===== src/rtl/ewb_mem_responder.sv =====
// Memory-side responder: arbitrates EWB line writes against L2 line reads onto one pmem port.
// Returns a one-cycle ack to the EWB and a one-cycle response (with data) to L2.
module ewb_mem_responder #(
  parameter int STARVE_LIMIT = 4
) (
  input  logic         clk,
  input  logic         reset_n,
  input  logic         ewb_req,
  input  logic [11:0]  ewb_addr,
  input  logic [127:0] ewb_wdata,
  output logic         ewb_ack,
  input  logic         l2_read_req,
  input  logic [11:0]  l2_addr,
  output logic [127:0] l2_rdata,
  output logic         l2_resp,
  output logic         pmem_read,
  output logic         pmem_write,
  output logic [15:0]  pmem_addr,
  output logic [127:0] pmem_wdata,
  input  logic [127:0] pmem_rdata,
  input  logic         pmem_resp,
  output logic [2:0]   dbg_state,
  output logic [3:0]   dbg_streak
);

  typedef enum logic [2:0] {
    IDLE     = 3'd0,
    RD_ISSUE = 3'd1,
    RD_DONE  = 3'd2,
    WR_ISSUE = 3'd3,
    WR_DONE  = 3'd4
  } state_t;

  localparam logic [3:0] LIMIT = 4'(STARVE_LIMIT);

  state_t         r_state;
  logic [3:0]     r_streak;
  logic           r_pmem_read;
  logic           r_pmem_write;
  logic [15:0]    r_pmem_addr;
  logic [127:0]   r_pmem_wdata;
  logic [127:0]   r_l2_rdata;
  logic           r_ewb_ack;
  logic           r_l2_resp;
  logic           w_grant_wr;
  logic           w_grant_rd;

  // A write wins when it is alone, when it targets the line L2 wants (read-after-evict),
  // or when reads have been granted STARVE_LIMIT times in a row over it.
  always_comb begin
    w_grant_wr = ewb_req & (~l2_read_req | (ewb_addr == l2_addr) | (r_streak == LIMIT));
    w_grant_rd = l2_read_req & ~w_grant_wr;
  end

  always_ff @(posedge clk or negedge reset_n) begin
    if (!reset_n) begin
      r_state      <= IDLE;
      r_streak     <= 4'd0;
      r_pmem_read  <= 1'b0;
      r_pmem_write <= 1'b0;
      r_pmem_addr  <= 16'd0;
      r_pmem_wdata <= 128'd0;
      r_l2_rdata   <= 128'd0;
      r_ewb_ack    <= 1'b0;
      r_l2_resp    <= 1'b0;
    end else begin
      r_ewb_ack <= 1'b0;
      r_l2_resp <= 1'b0;
      case (r_state)
        IDLE: begin
          if (w_grant_wr) begin
            r_state      <= WR_ISSUE;
            r_pmem_write <= 1'b1;
            r_pmem_addr  <= {ewb_addr, 4'b0000};
            r_pmem_wdata <= ewb_wdata;
            r_streak     <= 4'd0;
          end else if (w_grant_rd) begin
            r_state     <= RD_ISSUE;
            r_pmem_read <= 1'b1;
            r_pmem_addr <= {l2_addr, 4'b0000};
            if (!ewb_req) begin
              r_streak <= 4'd0;
            end else if (r_streak < LIMIT) begin
              r_streak <= 4'(r_streak + 4'd1);
            end
          end
        end
        RD_ISSUE: begin
          if (pmem_resp) begin
            r_state     <= RD_DONE;
            r_pmem_read <= 1'b0;
            r_l2_rdata  <= pmem_rdata;
            r_l2_resp   <= 1'b1;
          end
        end
        WR_ISSUE: begin
          if (pmem_resp) begin
            r_state      <= WR_DONE;
            r_pmem_write <= 1'b0;
            r_ewb_ack    <= 1'b1;
          end
        end
        RD_DONE:  r_state <= IDLE;
        WR_DONE:  r_state <= IDLE;
        default:  r_state <= IDLE;
      endcase
    end
  end

  assign pmem_read  = r_pmem_read;
  assign pmem_write = r_pmem_write;
  assign pmem_addr  = r_pmem_addr;
  assign pmem_wdata = r_pmem_wdata;
  assign l2_rdata   = r_l2_rdata;
  assign l2_resp    = r_l2_resp;
  assign ewb_ack    = r_ewb_ack;
  assign dbg_state  = r_state;
  assign dbg_streak = r_streak;

endmodule


===== config.mk =====
export PLATFORM = ihp-sg13g2
export DESIGN_NAME = ewb_mem_responder
export DESIGN_NICKNAME = d
export VERILOG_FILES = /design/src/rtl/ewb_mem_responder.sv
export SDC_FILE = /design/constraint.sdc
export NUM_CORES = 1
export LEC_CHECK = 0
export ABC_AREA = 1
export BUFFER_PORTS_ARGS = -buffer_cell sg13g2_buf_2
export CORE_ASPECT_RATIO = 1.5
export CORE_MARGIN = 24
export CORE_UTILIZATION = 48
export DETAILED_ROUTE_END_ITERATION = 10
export GPL_ROUTABILITY_DRIVEN = 1
export PLACE_DENSITY = 0.85
export REMOVE_ABC_BUFFERS = 1
export SYNTH_ARGS = -nofsm -noshare
export SYNTH_HDL_FRONTEND = slang
export SYNTH_SLANG_ARGS = --single-unit

===== constraint.sdc =====
create_clock -name clk -period 1.2 [get_ports clk]
set_input_delay 0.06 -clock clk [delete_from_list [all_inputs] [get_ports clk]]
set_output_delay 0.06 -clock clk [all_outputs]
set_load 0.05 [all_outputs]

# Yosys cells after proc, flatten, opt, wreduce, memory -nomap -nowiden
# Cells that the tools add are included.
[totals] register_bits=283 input_bits=285 output_inout_bits=283
[classes] add_sub_neg=1 magnitude_cmp=1 eq_ne=11 muxes=20 n_bitwise=6 reduce_logical=11
[op_table] operator="2-to-1 mux 16 bit" n=2
[op_table] operator="2-to-1 mux 4 bit" n=4
[op_table] operator="== test 12 bit" n=1
[op_table] operator="2-to-1 mux 3 bit" n=4
[op_table] operator="inequality test 2 bit, second input constant" n=5
[op_table] operator="one-hot mux 3 bit (3 select lines)" n=1
[op_table] operator="AND reduction 3 bit" n=3
[op_table] operator="2-to-1 mux 1 bit" n=7
[op_table] operator="AND reduction 2 bit" n=3
[op_table] operator="nonzero test 2 bit" n=3
[op_table] operator="adder 4 x 1 -> 4 bit, second input constant" n=1
[op_table] operator="== test 4 x 3 -> 1 bit, second input constant" n=1
[op_table] operator="less-than comparator 4 x 3 -> 1 bit, second input constant" n=1
[op_table] operator="one-hot mux 1 bit (2 select lines)" n=2
[op_table] operator="AND reduction 4 bit" n=1
[op_table] operator="== test 3 x 1 -> 1 bit, second input constant" n=1
[op_table] operator="== test 3 x 2 -> 1 bit, second input constant" n=1
[op_table] operator="logical NOT 3 bit" n=1
[op_table] operator="inequality test 3 x 1 -> 1 bit, second input constant" n=1
[op_table] operator="inequality test 3 bit, second input constant" n=1
[op_table] operator="bitwise AND 1 bit" n=2
[op_table] operator="NOT 1 bit" n=2
[op_table] operator="bitwise OR 1 bit" n=2

# Logic depth before layout (Yosys ltp)
# Gate-level depths: netlist of run 1.
[logic_depth] depth_word=9 depth_mapped=14 depth_no_buf=13

# Least setup slack after synthesis of run 1
# Ideal clock, no wire load.
[synth_timing] kind="flip-flop to flip-flop" startpoint="reg r_streak[2], in the netlist dbg_streak[2]" endpoint="reg r_pmem_wdata[0], in the netlist pmem_wdata[0]" setup_ps=121 arrival_ps=1128 t_required_ps=1079 slack_ps=-49 path_stages_with_launch=9 path_buffers=3 synth_period_minus_slack_ps=1249 path_cell_list="dfrbpq_1 -> nor2b_1 -> a21oi_1 -> nand2_2 -> nand3_1 -> buf_4 -> buf_16 -> buf_16 -> mux2_1"
[synth_via] elab_chain_len=4
[synth_rtl] item="from (decl)" line_no="37" text="logic [3:0] r_streak;"
[synth_rtl] item="from (signal assigned)" line_no="84" text="r_streak <= 4'(r_streak + 4'd1);"
[synth_rtl] item="== test 4 x 3 -> 1 bit" line_no="51" text="w_grant_wr = ewb_req & (~l2_read_req | (ewb_addr == l2_addr) | (r_streak == LIMIT));"
[synth_rtl] item="bitwise OR 1 bit" line_no="51"
[synth_rtl] item="bitwise AND 1 bit" line_no="51"
[synth_rtl] item="AND reduction 2 bit (no line)"
[synth_rtl] item="to (signal assigned)" line_no="75" text="r_pmem_wdata <= ewb_wdata;"
[synth_rtl] item="to (decl)" line_no="41" text="logic [127:0] r_pmem_wdata;"
# No other way between the ends.
# A chain may end at the register's enable or synchronous reset.

# Final worst setup path of run 1
[layout_timing] startpoint="reg r_streak[2], in the netlist dbg_streak[2]" endpoint="reg r_pmem_wdata[38], in the netlist pmem_wdata[38]"
# The elaborated chain is that of the path after synthesis.

==> results of run 1 <==
## per-layer routing
layer | routed length [µm] | up-vias
Metal1 | - | 4675
Metal2 | 40600 | 5604
Metal3 | 32300 | 608
Metal4 | 5750 | 14
Metal5 | 73 | -
## timing repair
action | CTS | global route
pin swaps | 0 | 5
hold buffers | 258 | 0
resized for setup | 2 | 46
hold endpoints to repair | 259 | 0
setup endpoints to repair | 40 | 198
setup buffers | 0 | 7
## area by class of cell
type | instances | area (µm²)
flip-flops and latches | 279 | 13700
repair buffers | 987 | 11600
fillers | 1118 | 8010
multi-input cells | 372 | 5790
clock buffers | 49 | 2030
inverters | 12 | 67.1
tie cells | 4 | 29.0
clock inverters | 1 | 5.44
## through the flow
stage                     util, %   TNS, ps  instances  hold WS [ps]
after floorplan                 -  -1039290        667           157
after detailed placement     64.2     -6330       1389           243
after CTS                    79.4         0       1697          10.9
final                        80.5         0       1704          40.6
after global placement       64.2     -3380       1388           237
after global routing         80.5      -693       1704          17.9
## worst reg2reg max path: stages (launching register included)
cell      delay, ps
dfrbpq_2        180
nor2b_2         120
a21oi_2          80
nand2_2          40
nand3_1         120
buf_8           140
buf_16          100
buf_2            90
mux2_1          170
## cell families after synthesis
kind of cell,count (synthesis),share of synthesized area [%]
and+or+nand+nor,75,3.16
buffers and inverters,51,4.29
AOI/OAI and AO/OA,30,1.55
DFF,279,67.3
xor gates and xnor gates,11,0.786
other,1,0.0357
muxes,256,22.9
## synth_stat cells, drive strengths merged
cell,number
a21oi,15
and2,1
buf,39
dfrbpq,279
inv,12
mux2,256
nand2,25
nand2b,11
nand3,11
nand3b,1
nor2,22
nor2b,1
nor3,3
o21ai,15
tielo,1
xnor2,8
xor2,3
## state kept, by name, summed over array words and instances, names as in the netlist, 3 cells and up
| register | count |
|---|---|
| dbg_streak | 4 |
| pmem_wdata | 128 |
| l2_rdata | 128 |
| dbg_state | 3 |
| pmem_addr | 12 |
## path summary, 6_finish.rpt
path | from | slack [ps] | end
min in group asynchronous | reset_n | 200 | pmem_wdata[48]$_DFFE_PN0P_
max | dbg_streak[2]$_DFFE_PN0P_ | 30 | pmem_wdata[38]$_DFFE_PN0P_
min | l2_addr[2] | 40 | pmem_addr[6]$_DFFE_PN0P_
max reg2reg | dbg_streak[2]$_DFFE_PN0P_ | 30 | pmem_wdata[38]$_DFFE_PN0P_
min reg2reg | pmem_addr[15]$_DFFE_PN0P_ | 310 | pmem_addr[15]$_DFFE_PN0P_
max in group asynchronous | reset_n | 390 | l2_rdata[26]$_DFFE_PN0P_
## power by group through the flow
| stage | Clock [W] | Combinational [W] | Sequential, W |
|---|---|---|---|
| 3_3_place_gp | 0 | 0.0171 | 0.0204 |
| 3_5_place_dp | 0 | 0.0173 | 0.0205 |
| 2_1_floorplan | 0 | 0.00465 | 0.0276 |
| 4_1_cts | 0.00805 | 0.0180 | 0.0205 |
| 5_1_grt | 0.00859 | 0.0197 | 0.0213 |
| 6_report | 0.00831 | 0.0191 | 0.0210 |
==> results.json, run 1 <==
{
  "outcome": "completed",
  "taps": 0,
  "startpoint_type": "flip-flop",
  "cp_top_family": "buffers and inverters",
  "tightest_slew_ps": 292,
  "netSwitchingPower_w": 0.0173,
  "syn_inst": 703,
  "p_leak_nw": 943,
  "setup_violations": 0,
  "vias": 10901,
  "p_total_w": 0.0484,
  "mostFrequentLayoutCell": "buf_2",
  "switching_share_pct": 35.8,
  "hold_violations": 0,
  "critPathArrivalTime_ps": 1340,
  "wire_per_inst_um": 46.2,
  "synth_area_um2": 20300,
  "worst-path-buf-inv": 3,
  "portBuffers": 563,
  "die-area_um2": 64800,
  "path_depth": 8,
  "seqPwrFrac_pct": 43.5,
  "fp.coreArea_um2": 41200,
  "via_per_inst": 6.40,
  "worst-path-max-fanout": 8,
  "critPathKind": "reg -> reg",
  "cts_buffer_depth": 3,
  "netlist_top_cells_area": "dfrbpq_1, mux2_1, buf_16",
  "dpl_cell_area_um2": 26400,
  "maxCapViolations": 0,
  "clkPwrFrac_pct": 17.2,
  "dp_hpwl_mm": 45.8,
  "drt_iter0_drc": 1076,
  "drtPass1Iterations": 5,
  "worst_slack_ps": 28.1,
  "final_cell_mix": "buf_2, dfrbpq_1, dlygate4sd3_1",
  "reg2reg_depth": 8,
  "crit_slowest_cell": "dfrbpq_2",
  "seq_area_frac_synth_pct": 67.3,
  "ys_seq_elements": 279,
  "synth_top_area_share_pct": 67.3,
  "vdd_ir_drop_max_mv": 11.1,
  "synth_area_leader_cell": "dfrbpq_1",
  "grt_use_total_pct": 14.5,
  "start_util_pct": 49.3,
  "fin_crit_sh_pct": 97.7,
  "htree_levels": 3,
  "ant_nets": 0,
  "place_ws_ps": -88.6,
  "clock_latency_ps": 310,
  "use_metal2_pct": 37.6,
  "syn2layout_area_growth_pct": 63.2,
  "die-height_um": 300,
  "root_buffer": "buf_8",
  "fanout_violations": 0,
  "p_per_area_nw_per_um2": 1460,
  "min_period_ps": 1170,
  "gr-usage-metal4_pct": 1.42,
  "cpPeakStageDelay_ps": 180,
  "required_ps": 1370,
  "cts_tree": "done",
  "slew_viol_final": 0,
  "comb_power_share_pct": 39.4,
  "whs_path_depth": 4,
  "synth.avg_cell_area_um2": 28.9,
  "fp.dieW_um": 216,
  "io-pin-count": 568,
  "skew_ps": 9.04,
  "end_kind": "flip-flop",
  "path_clk_slew_ps": 30,
  "grt_pass1_vias": 10690,
  "ys_types": 25,
  "gp_congestion": 0.620,
  "grt_max_degree": 9,
  "antenna_found_initial": 0,
  "num_rows": 65,
  "top_usage_layer": "Metal2",
  "yosysWarningCount": 1,
  "final_area_um2": 33200,
  "grtUsagemetal3_pct": 20.8,
  "rsz0062_at_grt": "yes",
  "crit_chain": "nor2b_2 -> a21oi_2 -> nand2_2 -> nand3_1 -> buf_8 -> buf_16 -> buf_2 -> mux2_1",
  "drive_above_1_share_pct": 42.3,
  "min_path_type": "in -> reg",
  "grt_first_pass_wirelength_mm": 101,
  "clock_sinks": 279,
  "antenna_cells": 0,
  "routed_wl_mm": 78.7,
  "maxSlewHeadroom_pct": 88.4,
  "nets": 1985,
  "drc": 0,
  "cts_buffers": 44,
  "overflow": 0,
  "max_freq_mhz": 853,
  "p_int_w": 0.0311
}
Note: power is estimated with default switching activity, not from simulation.
==> inputs of run 2 (changes only) <==
--- a/config.mk
+++ b/config.mk
@@ -12,7 +12,7 @@
 export CORE_UTILIZATION = 48
 export DETAILED_ROUTE_END_ITERATION = 10
 export GPL_ROUTABILITY_DRIVEN = 1
-export PLACE_DENSITY = 0.85
+export PLACE_DENSITY = 0.78
 export REMOVE_ABC_BUFFERS = 1
 export SYNTH_ARGS = -nofsm -noshare
 export SYNTH_HDL_FRONTEND = slang
==> results.json, run 2 (synthesis gave the netlist of run 1 again) <==
{
  "outcome": "completed",
  "grt_pass1_vias": 10551,
  "max_freq_mhz": 872,
  "cts_tree": "done",
  "grt_use_total_pct": 14.0,
  "io-pin-count": 568,
  "comb_power_share_pct": 38.9,
  "fanout_violations": 0,
  "drtPass1Iterations": 5,
  "netSwitchingPower_w": 0.0168,
  "final_cell_mix": "buf_2, dfrbpq_1, dlygate4sd3_1",
  "metal2_length_mm": 38.2,
  "crit_slowest_cell": "dfrbpq_1",
  "maxSlewHeadroom_pct": 88.4,
  "cts_buffers": 44,
  "num_rows": 65,
  "taps": 0,
  "metal4_length_mm": 3.36,
  "min_to": "pmem_addr[6]$_DFFE_PN0P_",
  "dpl_cell_area_um2": 26300,
  "startpoint_type": "flip-flop",
  "tightest_slew_ps": 292,
  "dp_hpwl_mm": 45.2,
  "cts_buffer_depth": 3,
  "clock_latency_ps": 310,
  "fp.dieW_um": 216,
  "antenna_found_initial": 0,
  "wire_per_inst_um": 43.5,
  "fp.coreArea_um2": 41200,
  "reg2reg_depth": 8,
  "drt_iter0_drc": 851,
  "antenna_cells": 0,
  "rrSetupSlack_ps": 50,
  "metal3_length_mm": 31.5,
  "overflow": 0,
  "crit_top_cell": "buf_8",
  "htree_levels": 3,
  "vias": 10210,
  "whs_path_depth": 4,
  "setup_violations": 0,
  "root_buffer": "buf_8",
  "fin_util_pct": 79.4,
  "fillCellCount": 1216,
  "skew_ps": 11.7,
  "routed_wl_mm": 73.1,
  "maxCapViolations": 0,
  "drc": 0,
  "rsz0062_at_grt": "yes",
  "hold_violations": 0,
  "final_area_um2": 32700,
  "fin_crit_sh_pct": 95.6,
  "slew_viol_final": 0,
  "nets": 1960,
  "start_util_pct": 49.3,
  "placed_cells": 1366,
  "critPathKind": "reg -> reg",
  "vdd_ir_drop_max_mv": 41.2,
  "grt_max_degree": 9,
  "worst-path-buf-inv": 3,
  "cp_top_family": "buffers and inverters",
  "die-area_um2": 64800,
  "r2r-end": "pmem_wdata[17]$_DFFE_PN0P_",
  "fin_cells": 1679,
  "r2r_start": "dbg_streak[2]$_DFFE_PN0P_",
  "portBuffers": 563,
  "grt_first_pass_wirelength_mm": 97.2,
  "via_per_inst": 6.08,
  "min_path_type": "in -> reg",
  "drive_above_1_share_pct": 42.6,
  "syn2layout_area_growth_pct": 61.0,
  "min_period_ps": 1150,
  "cpPeakStageDelay_ps": 170,
  "gp_congestion": 0.615,
  "die-height_um": 300,
  "crit_chain": "nor2b_2 -> a21oi_2 -> nand2_2 -> nand3_1 -> buf_8 -> buf_4 -> buf_8 -> mux2_1",
  "p_per_area_nw_per_um2": 1460,
  "worst-path-max-fanout": 8,
  "clock_sinks": 279,
  "p_leak_nw": 947,
  "required_ps": 1380,
  "end_kind": "flip-flop",
  "clkPwrFrac_pct": 17.3,
  "hold_start": "l2_addr[2]",
  "switching_share_pct": 35.3,
  "p_int_w": 0.0309,
  "ant_nets": 0,
  "seqPwrFrac_pct": 43.8,
  "critPathArrivalTime_ps": 1330,
  "mostFrequentLayoutCell": "buf_2",
  "path_clk_slew_ps": 30
}
run 2: layout make-up:
| cell class | instances | area, µm² | share of cell area, % |
|---|---|---|---|
| repair buffers | 962 | 11100 | 34.0 |
| flip-flops and latches | 279 | 13700 | 41.8 |
| multi-input cells | 372 | 5790 | 17.7 |
| tie cells | 4 | 29.0 | 0.0888 |
| inverters | 12 | 68.9 | 0.211 |
| clock inverters | 1 | 5.44 | 0.0167 |
| clock buffers | 49 | 2030 | 6.20 |
run 2: metal layers:
metal | part of all wire [%] | global-route usage, %
Metal5 | 0.015 | 0
Metal4 | 4.6 | 0.683
Metal3 | 43 | 20.9
Metal2 | 52 | 35.9
run 2: power groups by stage:
| stage | clock, W | combinational [W] | sequential [W] |
|---|---|---|---|
| 2_1_floorplan | 0 | 0.00465 | 0.0276 |
| 3_3_place_gp | 0 | 0.0171 | 0.0204 |
| 3_5_place_dp | 0 | 0.0173 | 0.0205 |
| 4_1_cts | 0.00808 | 0.0179 | 0.0205 |
| 5_1_grt | 0.00857 | 0.0192 | 0.0212 |
| 6_report | 0.00825 | 0.0185 | 0.0209 |
run 2: metrics by stage:
step                setup slack [ps]  setup TNS (ps)  hold slack (ps)  total power, W
global route                   -5.61           -5.61             14.6          0.0489
detailed placement              -184           -4040              249          0.0378
floorplan                      -4080        -1039290              157          0.0322
finish                          53.2               0             42.9          0.0477
global placement               -26.5            -750              249          0.0375
CTS                           -0.513          -0.513             2.05          0.0465
run 2: worst max-delay path by stage:
stage	startpoint	depth (start not counted)	slack [ps]	end
floorplan	dbg_streak[2]$_DFFE_PN0P_	5	-4080	pmem_wdata[0]$_DFFE_PN0P_
global placement	ewb_addr[6]	11	-30	pmem_wdata[83]$_DFFE_PN0P_
detailed placement	ewb_addr[6]	13	-180	pmem_addr[6]$_DFFE_PN0P_
CTS	dbg_streak[0]$_DFFE_PN0P_	8	-0.5	pmem_wdata[9]$_DFFE_PN0P_
global route	dbg_state[2]$_DFFE_PN0P_	8	-6	pmem_wdata[27]$_DFFE_PN0P_
finish	dbg_streak[2]$_DFFE_PN0P_	8	50	pmem_wdata[17]$_DFFE_PN0P_
run 2: repair_timing:
item	4_1_cts	5_1_grt
setup endpoints to repair	27	195
hold buffers	262	0
setup buffers	0	1
gates resized for setup	4	16
gates cloned	0	0
pin swaps	0	4
endpoints found under the hold margin	264	0
run 2: worst min-delay path, delay by kind of cell:
| family | cells | cell delay, ps |
|---|---|---|
| buffers and inverters | 1 | 70 |
| AOI/OAI and AO/OA | 2 | 100 |
| and+or+nand+nor | 1 | 80 |
==> inputs of run 3 (changes only) <==
--- a/config.mk
+++ b/config.mk
@@ -13,6 +13,7 @@
 export DETAILED_ROUTE_END_ITERATION = 10
 export GPL_ROUTABILITY_DRIVEN = 1
 export PLACE_DENSITY = 0.78
+export RECOVER_POWER = 50
 export REMOVE_ABC_BUFFERS = 1
 export SYNTH_ARGS = -nofsm -noshare
 export SYNTH_HDL_FRONTEND = slang
==> results.json, run 3 (synthesis gave the netlist of run 1 again) <==
{
  "outcome": "completed",
  "die-area_um2": 64800,
  "critPathArrivalTime_ps": 1330,
  "fp.dieW_um": 216,
  "min_period_ps": 1150,
  "placed_cells": 1366,
  "end_kind": "flip-flop",
  "ant_nets": 0,
  "vdd_ir_drop_max_mv": 40.1,
  "taps": 0,
  "startpoint_type": "flip-flop",
  "htree_levels": 3,
  "holdWs_ps": 40.1,
  "routed_wl_mm": 73.1,
  "crit_path_end": "pmem_wdata[17]$_DFFE_PN0P_",
  "num_rows": 65,
  "mostFrequentLayoutCell": "buf_2",
  "grt_first_pass_wirelength_mm": 97.2,
  "skew_ps": 11.1,
  "antenna_cells": 0,
  "fillCellCount": 1320,
  "dpl_cell_area_um2": 26300,
  "required_ps": 1380,
  "io-pin-count": 568,
  "clock_latency_ps": 320,
  "setup_violations": 0,
  "rrSetupSlack_ps": 50,
  "grt_use_total_pct": 14.0,
  "hold_start": "l2_addr[9]",
  "p_per_area_nw_per_um2": 1460,
  "final_cell_mix": "buf_2, dfrbpq_1, dlygate4sd3_1",
  "die-height_um": 300,
  "drive_above_1_share_pct": 33.4,
  "reg2reg_depth": 8,
  "clock_sinks": 279,
  "path_clk_slew_ps": 30,
  "r2r_start": "dbg_streak[2]$_DFFE_PN0P_",
  "tightest_slew_ps": 291,
  "gp_congestion": 0.615,
  "overflow": 0,
  "crit_start": "dbg_streak[2]$_DFFE_PN0P_",
  "wire_per_inst_um": 43.5,
  "p_total_w": 0.0472,
  "fin_cells": 1679,
  "nets": 1960,
  "maxCapViolations": 0,
  "p_leak_nw": 944,
  "fanout_violations": 0,
  "grt_pass1_vias": 10551,
  "cts_buffers": 44,
  "fp.coreArea_um2": 41200,
  "portBuffers": 563,
  "grt_max_degree": 9,
  "rsz0062_at_grt": "yes",
  "vias": 10283,
  "syn2layout_area_growth_pct": 59.2,
  "cts_buffer_depth": 3,
  "hold_violations": 0,
  "critPathKind": "reg -> reg",
  "min_path_type": "in -> reg",
  "start_util_pct": 49.3,
  "slew_viol_final": 0,
  "r2r-end": "pmem_wdata[17]$_DFFE_PN0P_",
  "place_ws_ps": -184,
  "final_area_um2": 32300,
  "drtPass1Iterations": 5,
  "worst-path-max-fanout": 8,
  "worst_slack_ps": 48.8,
  "fin_crit_sh_pct": 95.9,
  "maxSlewHeadroom_pct": 88.4,
  "dp_hpwl_mm": 45.2,
  "max_freq_mhz": 869,
  "cts_tree": "done",
  "via_per_inst": 6.12,
  "root_buffer": "buf_8",
  "drt_iter0_drc": 813,
  "drc": 0,
  "antenna_found_initial": 0
}
[run 3: changes by cell type in the layout (fill, tap and decap cells not counted)]
cell	delta
buf_1	+156
buf_2	-150
buf_4	-2
buf_8	-4
[run 3: repair_timing]
action	CTS	global route
gates resized for setup	4	16
setup buffers	0	1
hold buffers	262	0
endpoints found under the hold margin	264	0
pin swaps	0	4
endpoints found under the setup margin	27	195
[run 3: per-layer routing]
| layer | wire length, µm | global-route usage [%] |
|---|---|---|
| Metal4 | 3270 | 0.683 |
| Metal3 | 31500 | 20.9 |
| Metal2 | 38300 | 35.9 |
| Metal5 | 31 | 0 |
[run 3: report_power, final]
part,internal (W),switching (W),total [W]
sequential,0.0189,0.00197,0.0209
clock,0.00538,0.00289,0.00827
combinational,0.00609,0.0120,0.0180
[run 3: layout make-up]
| class | count | area, µm² | share of cell area [%] |
|---|---|---|---|
| Tie cell | 4 | 29.0 | 0.0898 |
| Sequential cell | 279 | 13700 | 42.3 |
| Clock buffer | 49 | 2030 | 6.27 |
| Multi-Input combinational cell | 372 | 5790 | 17.9 |
| Clock inverter | 1 | 5.44 | 0.0168 |
| Timing Repair Buffer | 962 | 10800 | 33.2 |
| Inverter | 12 | 68.9 | 0.213 |
[run 3: metrics by stage]
step                 TNS, ps  util, %
detailed placement     -4040     63.8
global route           -5.61     78.6
CTS                   -0.513     79.2
finish                     0     78.6
global placement        -750     63.8
floorplan           -1039290        -
[run 3: how the worst min path moves through the flow]
stage / endpoint / depth (start not counted)
after floorplan: dbg_state[0]$_DFFE_PN0P_ / 0
after global placement: l2_rdata[57]$_DFFE_PN0P_ / 2
after detailed placement: l2_rdata[83]$_DFFE_PN0P_ / 2
after CTS: pmem_addr[7]$_DFFE_PN0P_ / 4
after global routing: pmem_addr[4]$_DFFE_PN0P_ / 4
final: pmem_addr[13]$_DFFE_PN0P_ / 4
[run 3: critical path, cell delays in order (launching register included)]
cell and delay [ps]:
dfrbpq_1 170, nor2b_2 110, a21oi_2 70, nand2_2 50
nand3_1 110, buf_8 130, buf_4 100, buf_8 100
mux2_1 180
